**src/rtl/stall_ctrl_defs.sv**
```systemverilog
// Shared constants for the stall controller: channel state encoding and default timeout sizing.
package stall_ctrl_defs;

    typedef enum logic [1:0] {
        StIdle = 2'd0,
        StReq  = 2'd1,
        StDone = 2'd2
    } ch_state_e;

    localparam int unsigned DefTimeoutW   = 8;
    localparam int unsigned DefTimeoutMax = 255;

endpackage

```
**src/rtl/stall_channel.sv**
```systemverilog
// One req/ack handshake channel: holds its phase's stall until ack or timeout.
module stall_channel
    import stall_ctrl_defs::*;
#(
    parameter int unsigned TIMEOUT_W   = DefTimeoutW,
    parameter int unsigned TIMEOUT_MAX = DefTimeoutMax
) (
    input  logic clk,
    input  logic rst,
    input  logic phase,
    input  logic need,
    input  logic ack,
    output logic req,
    output logic stall,
    output logic timeout
);

    ch_state_e            state_q, state_d;
    logic [TIMEOUT_W-1:0] cnt_q, cnt_d;
    logic                 stall_raw;

    always_ff @(posedge clk) begin
        if (rst) begin
            state_q <= StIdle;
            cnt_q   <= '0;
        end else begin
            state_q <= state_d;
            cnt_q   <= cnt_d;
        end
    end

    always_comb begin
        state_d   = state_q;
        cnt_d     = cnt_q;
        timeout   = 1'b0;
        stall_raw = 1'b0;
        unique case (state_q)
            StIdle: begin
                stall_raw = phase & need;
                if (phase) begin
                    if (need) begin
                        state_d = StReq;
                        cnt_d   = '0;
                    end else begin
                        state_d = StDone;
                    end
                end
            end
            StReq: begin
                stall_raw = phase;
                // A phase that vanishes mid-handshake aborts quietly, never as a timeout.
                if (!phase) begin
                    state_d = StIdle;
                end else if (ack) begin
                    state_d = StDone;
                end else if (cnt_q == TIMEOUT_W'(TIMEOUT_MAX)) begin
                    state_d = StDone;
                    timeout = 1'b1;
                end else begin
                    cnt_d = cnt_q + TIMEOUT_W'(1);
                end
            end
            StDone: begin
                if (!phase) begin
                    state_d = StIdle;
                end
            end
            default: state_d = StIdle;
        endcase
    end

    assign req   = (state_q == StReq);
    // Outputs must read 0 while reset is held, even with a phase already high.
    assign stall = stall_raw & ~rst;

endmodule

```
**src/rtl/stall_controller.sv**
```systemverilog
// Generates stall_* for the core phase FSM from three handshake channels plus sticky error flags.
module stall_controller
    import stall_ctrl_defs::*;
#(
    parameter int unsigned TIMEOUT_W   = DefTimeoutW,
    parameter int unsigned TIMEOUT_MAX = DefTimeoutMax
) (
    input  logic clk,
    input  logic rst,
    input  logic phase_fetch,
    input  logic phase_decode,
    input  logic phase_execute,
    input  logic phase_memoryaccess,
    input  logic phase_writeback,
    input  logic ex_multicycle,
    input  logic mem_access,
    input  logic imem_ack,
    input  logic ex_done,
    input  logic dmem_ack,
    output logic imem_req,
    output logic ex_start,
    output logic dmem_req,
    output logic stall_fetch,
    output logic stall_decode,
    output logic stall_execute,
    output logic stall_memoryaccess,
    output logic stall_writeback,
    output logic bus_timeout,
    output logic phase_error
);

    logic [2:0] timeout;
    logic [2:0] phase_cnt;
    logic       bus_timeout_q;
    logic       phase_error_q;

    stall_channel #(
        .TIMEOUT_W  (TIMEOUT_W),
        .TIMEOUT_MAX(TIMEOUT_MAX)
    ) u_fetch (
        .clk    (clk),
        .rst    (rst),
        .phase  (phase_fetch),
        .need   (1'b1),
        .ack    (imem_ack),
        .req    (imem_req),
        .stall  (stall_fetch),
        .timeout(timeout[0])
    );

    stall_channel #(
        .TIMEOUT_W  (TIMEOUT_W),
        .TIMEOUT_MAX(TIMEOUT_MAX)
    ) u_execute (
        .clk    (clk),
        .rst    (rst),
        .phase  (phase_execute),
        .need   (ex_multicycle),
        .ack    (ex_done),
        .req    (ex_start),
        .stall  (stall_execute),
        .timeout(timeout[1])
    );

    stall_channel #(
        .TIMEOUT_W  (TIMEOUT_W),
        .TIMEOUT_MAX(TIMEOUT_MAX)
    ) u_memory (
        .clk    (clk),
        .rst    (rst),
        .phase  (phase_memoryaccess),
        .need   (mem_access),
        .ack    (dmem_ack),
        .req    (dmem_req),
        .stall  (stall_memoryaccess),
        .timeout(timeout[2])
    );

    assign phase_cnt = 3'(phase_fetch) + 3'(phase_decode) + 3'(phase_execute)
                     + 3'(phase_memoryaccess) + 3'(phase_writeback);

    always_ff @(posedge clk) begin
        if (rst) begin
            bus_timeout_q <= 1'b0;
            phase_error_q <= 1'b0;
        end else begin
            if (|timeout) begin
                bus_timeout_q <= 1'b1;
            end
            if (phase_cnt > 3'd1) begin
                phase_error_q <= 1'b1;
            end
        end
    end

    assign bus_timeout     = bus_timeout_q;
    assign phase_error     = phase_error_q;
    assign stall_decode    = 1'b0;
    assign stall_writeback = 1'b0;

endmodule

```
**config.mk**
```make
export PLATFORM = ihp-sg13g2
export DESIGN_NAME = stall_controller
export DESIGN_NICKNAME = d
export VERILOG_FILES = /design/src/rtl/stall_ctrl_defs.sv /design/src/rtl/stall_channel.sv /design/src/rtl/stall_controller.sv
export SDC_FILE = /design/constraint.sdc
export NUM_CORES = 1
export LEC_CHECK = 0
export BUFFER_PORTS_ARGS = -buffer_cell sg13g2_buf_2
export CORE_MARGIN = 35
export CORE_UTILIZATION = 55
export CTS_CLUSTER_DIAMETER = 80
export DETAILED_ROUTE_END_ITERATION = 16
export GPL_TIMING_DRIVEN = 0
export MAX_ROUTING_LAYER = Metal4
export PLACE_DENSITY = 0.82
export SYNTH_ARGS = -nofsm -noshare
export SYNTH_HDL_FRONTEND = slang
export SYNTH_SLANG_ARGS = --single-unit
```
**constraint.sdc**
```tcl
create_clock -name clk -period 1.7 [get_ports clk]
set_clock_uncertainty 0.05 [all_clocks]
set_input_delay 0.255 -clock clk [delete_from_list [all_inputs] [get_ports clk]]
set_output_delay 0.255 -clock clk [all_outputs]
set_load 0.01 [all_outputs]
```
==> metrics.yaml, run 1 <==
worst_setup_path:
  timing.critical_path.mode_cell: "o21ai_1"
  worstPathMaxFanout: 6
  ff2ff_path_depth: 5
  r2r-start: "u_execute.cnt_q[0]"
  critical_path_class: "reg2reg"
  max_stage_delay_ns: 0.29
  end_kind: "flop"
  reg2reg_to: "u_execute.cnt_q[4]"
  worstPathArrival_ns: 1.30
  critical-path-top-delay-family: "simple AND/OR/NAND/NOR gates"
  cp.depth: 5
  crit_chain: "and3_2 -> nand4_1 -> a21oi_2 -> o21ai_1 -> o21ai_1"
  crit_required_ns: 1.74
  cp_num_buf_inv: 0
  startpoint_type: "flop"
  cp_slowest_cell: "nand4_1"
  reg2reg_slack_ns: 0.44
timing:
  final-hold-violation-count: 0
  rsz0062_at_grt: "no"
  finalCriticalPeriod_ns: 1.26
  worst_slew_pin_slew_ns: 0.303
  setup_viol: 0
  drv_slew: 0
  drv_fanout: 0
  fmax_mhz: 793
  relSlewSlack: 0.879
  holdWs_ns: 0.158
  fin_crit_sh: 0.742
  finalSetupTns_ns: 0
yosys:
  yosys-top-cells-count: "dfrbpq_1 (32), nor2_1 (31), o21ai_1 (29)"
  yosys_warnings: 1
  yosysMostFrequentCell: "dfrbpq_1"
  netlist.area_leader.share: 0.478
  syn_avg_cell_area_um2: 15.4
  synthTopCellsByArea: "dfrbpq_1 (48%), o21ai_1 (8.0%), a21oi_1 (7.5%), nor2_1 (6.9%), and3_1 (2.7%)"
  syn_area_um2: 3280
  ys_ff_latch: 32
  synth.yosys.seq_area_share: 0.478
  ys_types: 34
  postSynthCellCount: 213
  yosysTopAreaCell: "dfrbpq_1"
  ys.flop_type: "dfrbpq_1"
floorplan:
  rows: 19
  nWellTaps: 0
  core_um2: 5520
  die_h_um: 147
  initial_core_util: 0.594
  die_w_um: 147
  dieArea_um2: 21700
  io_pins: 22
layout:
  nFillCells: 288
  diodes: 0
  layout.nets: 288
  drive_gt1_frac: 0.164
  syn2layout_area_growth_pct: 16.5
drt:
  drc: 0
  vias_per_cell: 5.59
  totalWireLength_um: 5650
  detail_route.first_pass.iterations: 4
  ant_nets: 0
  via_count: 1531
  drt_iter0_markers: 85
  wl_per_cell_um: 20.6
grt:
  grt_overflow: 0
  antenna_found_initial: 0
  grt_max_degree: 9
  track_usage: 0.0506
  grt_pass1_vias: 1527
  grt_pass1_wl_um: 9030
job:
  drv_cap: 0
placed_design:
  place.gp.congestion: 0.627
  dp_hpwl_um: 4420
  numPortBuffers: 19
clocking:
  ctsHoldBuffers: 0
  cts_buffers: 9
  clkSinkCount: 32
  cts_htree_levels: 3
  ctsResizeCount: 0
  cts_tree: "done"
  cts_buffer_depth: 2
  postCtsSetupRepairBufs: 0
  insertion_delay_ns: 0.22
  cts_root_buffer: "buf_4"
  clk_pin_slew_ns: 0.04
outcome:
  status: "finished, final reports clean"
hold_path:
  min_to: "u_memory.cnt_q[5]"
  min_from: "rst"
  hold_path_depth: 2
  min_path_type: "in2reg"
power:
  ir_drop_uv: 2830
  p_leak_uw: 0.121
  p_per_area_nw_per_um2: 391
==> logic make-up (layout without fill, tap and decap cells) <==
group | Yosys count | count (layout) | share of synthesized area
XOR/XNOR | 1 | 1 | 0.00443
other | 2 | 34 | 0.00443
AND/OR/NAND/NOR | 97 | 97 | 0.282
AO/OA/AOI/OAI | 64 | 64 | 0.189
flip-flops | 32 | 32 | 0.478
buffers and inverters | 16 | 45 | 0.0365
multiplexers | 1 | 1 | 0.00553
==> flip-flops by register name (all words and copies together), names as in the netlist <==
register,cells
phase_error,1
u_fetch.cnt_q,8
u_execute.state_q,2
u_memory.state_q,2
u_fetch.state_q,2
u_memory.cnt_q,8
u_execute.cnt_q,8
bus_timeout,1
==> cell usage in the layout (no fill, tap or decap), drive strengths merged, types with 4 or more instances in the layout <==
| cell type | instances |
|---|---|
| and2 | 7 |
| nor3 | 7 |
| o21ai | 29 |
| nor2 | 32 |
| nand4 | 6 |
| nand3b | 4 |
| nand3 | 5 |
| a21oi | 33 |
| nand2 | 7 |
| inv | 11 |
| and3 | 8 |
| nand2b | 10 |
| tiehi | 32 |
| dfrbpq | 32 |
| nor2b | 6 |
| buf | 34 |
==> how the worst max path moves through the flow <==
stage                             startpoint                  end  slack, ns
after floorplan            u_memory.cnt_q[0]  u_memory.state_q[1]       0.60
after global placement                   rst   u_execute.cnt_q[5]       0.46
after detailed placement                 rst   u_execute.cnt_q[4]       0.43
after CTS                 u_execute.cnt_q[0]   u_execute.cnt_q[4]       0.44
after global routing      u_execute.cnt_q[0]   u_execute.cnt_q[4]       0.33
final                     u_execute.cnt_q[0]   u_execute.cnt_q[4]       0.44
==> stage by stage <==
step	instance area, µm²	instances	utilization	total power, µW	setup slack [ns]
global placement	3680	264	0.668	1140	0.457
detailed placement	3690	265	0.669	1140	0.432
global route	3820	274	0.693	1550	0.326
finish	3820	274	0.693	1490	0.439
CTS	3820	274	0.693	1510	0.444
floorplan	3510	245	-	1110	0.604
==> final cells by class <==
class | instances | area, µm² | share of cell area
Tie cell | 34 | 247 | 0.0646
Clock buffer | 9 | 131 | 0.0342
Timing Repair Buffer | 20 | 180 | 0.0470
Sequential cell | 32 | 1570 | 0.410
Inverter | 11 | 59.9 | 0.0157
Buffer | 5 | 59.9 | 0.0157
Multi-Input combinational cell | 163 | 1580 | 0.413
==> power breakdown <==
| group | internal [µW] | switching [µW] |
|---|---|---|
| combinational | 34.3 | 59.4 |
| clock | 193 | 170 |
| sequential | 1030 | 7.47 |
| total | 1260 | 237 |
==> metal layers <==
layer	global-route usage	wire (µm)	up-vias
Metal5	-	0	-
Metal4	0	199	0
Metal3	0.0606	2610	29
Metal2	0.0885	2840	645
Metal1	-	-	857
(Power assumes the default switching activity.)
==> run 2: changes to the inputs <==
==> constraint.sdc (replaced) <==
create_clock -name clk -period 1.3 [get_ports clk]
set_clock_uncertainty 0.05 [all_clocks]
set_input_delay 0.195 -clock clk [delete_from_list [all_inputs] [get_ports clk]]
set_output_delay 0.195 -clock clk [all_outputs]
set_load 0.01 [all_outputs]
==> metrics.yaml, run 2 (synthesis gave the netlist of run 1 again) <==
power:
  ir_drop_uv: 3740
  p_leak_uw: 0.120
  p_per_area_nw_per_um2: 509
grt:
  grt_pass1_vias: 1527
  grt_overflow: 0
  grt_max_degree: 9
  grt_pass1_wl_um: 9030
  antenna_found_initial: 0
  track_usage: 0.0506
worst_setup_path:
  ff2ff_path_depth: 5
  reg2reg_slack_ns: 0.08
  startpoint_type: "flop"
  end_kind: "flop"
  critical_path_class: "reg2reg"
  worstPathArrival_ns: 1.26
  reg2reg_to: "u_fetch.cnt_q[5]"
  crit_start: "u_fetch.cnt_q[0]"
  worstSetupEndpoint: "u_fetch.cnt_q[5]"
  r2r-start: "u_fetch.cnt_q[0]"
  worstPathMaxFanout: 7
  crit_required_ns: 1.34
timing:
  fin_crit_sh: 0.939
  final-hold-violation-count: 0
  holdWs_ns: 0.0941
  setup_viol: 0
  finalCriticalPeriod_ns: 1.22
  drv_fanout: 0
  fin_ws_ns: 0.0798
  drv_slew: 0
  fmax_mhz: 820
  worst_slew_pin_slew_ns: 0.212
  relSlewSlack: 0.916
clocking:
  cts_buffers: 9
  cts_root_buffer: "buf_4"
  cts_buffer_depth: 2
  clkSinkCount: 32
  cts_htree_levels: 3
  ctsResizeCount: 0
  clk_pin_slew_ns: 0.04
  ctsHoldBuffers: 0
  insertion_delay_ns: 0.22
  cts_tree: "done"
drt:
  ant_nets: 0
  via_count: 1548
  vias_per_cell: 5.61
  drt_iter0_markers: 88
  drc: 0
  totalWireLength_um: 5660
  wl_per_cell_um: 20.5
  detail_route.first_pass.iterations: 4
floorplan:
  initial_core_util: 0.594
  nWellTaps: 0
  dieArea_um2: 21700
  io_pins: 22
  die_w_um: 147
  rows: 19
  die_h_um: 147
  core_um2: 5520
placed_design:
  numPortBuffers: 19
  placedCellCount: 265
  placed_cell_area_um2: 3690
  dp_worst_setup_slack_ns: 0.0622
  dp_hpwl_um: 4420
  place.gp.congestion: 0.627
layout:
  diodes: 0
  top_regs: "u_execute.cnt_q (8), u_fetch.cnt_q (8), u_memory.cnt_q (8)"
  layout_common_cells: "dfrbpq_1 (32), tiehi (32), nor2_1 (31)"
  layout.cells.non_filler: 276
  layout.nets: 290
  stdcell_area_um2: 3840
  drive_gt1_frac: 0.167
  syn2layout_area_growth_pct: 17.2
  fin_util: 0.697
job:
  drv_cap: 0
outcome:
  status: "finished, final reports clean"
hold_path:
  min_path_type: "in2reg"
## run 2: changes by cell type in the layout (fill, tap and decap cells not counted)
cell   before  now
buf_1       4    5
buf_4      10   11
## run 2: layout make-up
cell class	instances	area, µm²
repair buffers	22	201
plain buffers	5	59.9
flip-flops and latches	32	1570
tie cells	34	247
clock buffers	9	131
multi-input cells	163	1580
inverters	11	59.9
fillers	285	1670
## run 2: how the worst min path moves through the flow
stage	startpoint	endpoint	slack, ns	depth (start not counted)
finish	rst	u_memory.cnt_q[5]	0.09	2
global route	rst	u_memory.cnt_q[5]	0.08	2
CTS	rst	u_memory.cnt_q[5]	0.09	2
detailed placement	u_fetch.cnt_q[7]	u_fetch.cnt_q[7]	0.23	2
global placement	u_fetch.cnt_q[7]	u_fetch.cnt_q[7]	0.22	2
floorplan	rst	u_execute.state_q[1]	0.20	1
## run 2: timing repair
action                                 4_1_cts  5_1_grt
endpoints found under the hold margin        0        0
setup endpoints to repair                    0       14
setup buffers                                0        2
## run 2: where the power goes
group | internal [µW] | switching, µW | total [µW]
sequential | 1350 | 9.75 | 1360
clock | 252 | 223 | 475
combinational | 44.9 | 77.7 | 123
## run 2: through the flow
step / power [µW] / TNS (ns)
final: 1950 / 0
after global routing: 2030 / -0.00883
after CTS: 1970 / 0
after detailed placement: 1490 / 0
after global placement: 1490 / 0
after floorplan: 1450 / 0
## run 2: critical path: stages, from the launching register on
cell	delay [ns]
dfrbpq_1	0.25
and4_2	0.23
nand4_1	0.20
a21oi_2	0.19
o21ai_1	0.11
o21ai_1	0.05
## run 2: routing by layer
layer   routed length, µm  track usage  share of wire  up-vias
Metal3               2630       0.0606           0.47       32
Metal4                148            0          0.026        0
Metal1                  -            -              -      860
Metal5                  0            -              0        -
Metal2               2880       0.0885           0.51      656
==> run 3: changes to the inputs <==
--- a/config.mk
+++ b/config.mk
@@ -6,13 +6,14 @@
 export NUM_CORES = 1
 export LEC_CHECK = 0
 export BUFFER_PORTS_ARGS = -buffer_cell sg13g2_buf_2
-export CORE_MARGIN = 35
+export CORE_MARGIN = 17
 export CORE_UTILIZATION = 55
 export CTS_CLUSTER_DIAMETER = 80
 export DETAILED_ROUTE_END_ITERATION = 16
 export GPL_TIMING_DRIVEN = 0
 export MAX_ROUTING_LAYER = Metal4
 export PLACE_DENSITY = 0.82
+export REMOVE_ABC_BUFFERS = 1
 export SYNTH_ARGS = -nofsm -noshare
 export SYNTH_HDL_FRONTEND = slang
 export SYNTH_SLANG_ARGS = --single-unit
==> metrics.yaml, run 3 (synthesis gave the netlist of run 1 again) <==
power:
  swShare: 0.158
  ir_drop_uv: 2380
  p_comb_frac: 0.061
  p_switching_uw: 308
  total_power_uw: 1950
  clkPwrFrac: 0.244
  p_per_area_nw_per_um2: 512
  p_int_uw: 1640
  seq_power_share: 0.695
  p_leak_uw: 0.123
worst_setup_path:
  critical_path_class: "reg2reg"
  ff2ff_path_depth: 5
  max_stage_delay_ns: 0.24
  worstPathMaxFanout: 8
  crit_chain: "and3_2 -> nand4_1 -> a21oi_2 -> o21ai_1 -> a21oi_1"
  crit_required_ns: 1.34
  worstPathArrival_ns: 1.24
  reg2reg_slack_ns: 0.1
  end_kind: "flop"
  startpoint_type: "flop"
  reg2reg_to: "u_memory.cnt_q[1]"
  cp_num_buf_inv: 0
  critical-path-top-delay-family: "compound AO/OA/AOI/OAI gates"
  cp_slowest_cell: "dfrbpq_1"
  r2r-start: "u_memory.cnt_q[0]"
drt:
  totalWireLength_um: 5120
  wl_per_cell_um: 18.6
  vias_per_cell: 5.69
  drt_iter0_markers: 60
  detail_route.first_pass.iterations: 4
  ant_nets: 0
  via_count: 1565
  drc: 0
floorplan:
  core_um2: 5520
  dieArea_um2: 12400
  rows: 19
  io_pins: 22
  die_h_um: 111
  die_w_um: 111
  initial_core_util: 0.594
  nWellTaps: 0
clocking:
  cts_tree: "done"
  cts_buffer_depth: 2
  ctsHoldBuffers: 0
  cts_buffers: 9
  clkSinkCount: 32
  insertion_delay_ns: 0.22
  cts_htree_levels: 3
  clk_pin_slew_ns: 0.04
  cts_root_buffer: "buf_4"
timing:
  drv_slew: 0
  final-hold-violation-count: 0
  setup_viol: 0
  finalCriticalPeriod_ns: 1.20
  holdWs_ns: 0.130
  rsz0062_at_grt: "no"
  worst_slew_pin_slew_ns: 0.207
  fin_ws_ns: 0.0976
  finalSetupTns_ns: 0
  fin_crit_sh: 0.925
  relSlewSlack: 0.917
  drv_fanout: 0
  fmax_mhz: 832
grt:
  grt_pass1_wl_um: 8600
  grt_max_degree: 9
  antenna_found_initial: 0
  track_usage: 0.0877
  grt_pass1_vias: 1543
  grt_overflow: 0
layout:
  layout_common_cells: "dfrbpq_1 (32), tiehi (32), nor2_1 (31)"
  diodes: 0
  layout.nets: 289
  fin_util: 0.690
  top_regs: "u_execute.cnt_q (8), u_fetch.cnt_q (8), u_memory.cnt_q (8)"
  syn2layout_area_growth_pct: 16.2
  nFillCells: 275
  drive_gt1_frac: 0.167
  final-seq-area_um2: 1570
  multi_input_area_um2: 1580
hold_path:
  min_path_type: "in2reg"
  min_to: "u_memory.state_q[1]"
  min_from: "phase_memoryaccess"
  hold_path_depth: 3
outcome:
  status: "finished, final reports clean"
placed_design:
  dp_hpwl_um: 3890
  numPortBuffers: 19
  place.gp.congestion: 0.575
  dp_worst_setup_slack_ns: -0.0315
job:
  drv_cap: 0
## run 3: cell types whose count changed in the layout (fill, tap and decap cells not counted)
cell | before | now
buf_2 | 19 | 21
buf_4 | 11 | 9
and3_1 | 7 | 6
and3_2 | 1 | 2
buf_8 | 1 | 0
## run 3: tightest hold or removal path: cells and delay by family
kind                   cells  cell delay [ns]
buffers and inverters      1             0.08
AO/OA/AOI/OAI              1             0.03
AND/OR/NAND/NOR            1             0.06
## run 3: metal layers
| metal | wire (µm) | global-route usage |
|---|---|---|
| Metal2 | 2760 | 0.168 |
| Metal3 | 2260 | 0.0935 |
| Metal4 | 105 | 0 |
| Metal5 | 0 | - |
## run 3: how the worst max path moves through the flow
stage                       start                   to  slack, ns  depth (start not counted)
4_1_cts        u_execute.cnt_q[0]   u_execute.cnt_q[4]       0.03                          5
6_report        u_memory.cnt_q[0]    u_memory.cnt_q[1]        0.1                          5
2_1_floorplan   u_memory.cnt_q[0]  u_memory.state_q[1]       0.22                          5
3_5_place_dp                  rst   u_execute.cnt_q[4]      -0.03                          7
5_1_grt          u_fetch.cnt_q[1]     u_fetch.cnt_q[1]       0.01                          6
3_3_place_gp                  rst   u_execute.cnt_q[2]       0.05                          6
## run 3: cell type report
class / count / share of cell area
Sequential cell: 32 / 0.412
Tie cell: 34 / 0.0648
Multi-Input combinational cell: 163 / 0.414
Timing Repair Buffer: 26 / 0.0596
Inverter: 11 / 0.0157
Clock buffer: 9 / 0.0343
## run 3: power by group through the flow
stage	sequential, µW	clock (µW)	combinational, µW
after CTS	1360	491	117
final	1360	476	119
after global placement	1370	0	115
after global routing	1360	535	134
after detailed placement	1370	0	117
after floorplan	1370	0	74.1
## run 3: through the flow
step	std cells	instance area (µm²)
after floorplan	240	3450
after global placement	259	3620
after detailed placement	261	3640
after CTS	270	3770
after global routing	275	3810
final	275	3810
## run 3: repair_timing
| action | 4_1_cts | 5_1_grt |
|---|---|---|
| resized for setup | 0 | 1 |
| setup endpoints to repair | 0 | 16 |
| endpoints found under the hold margin | 0 | 0 |
| setup buffers | 0 | 5 |
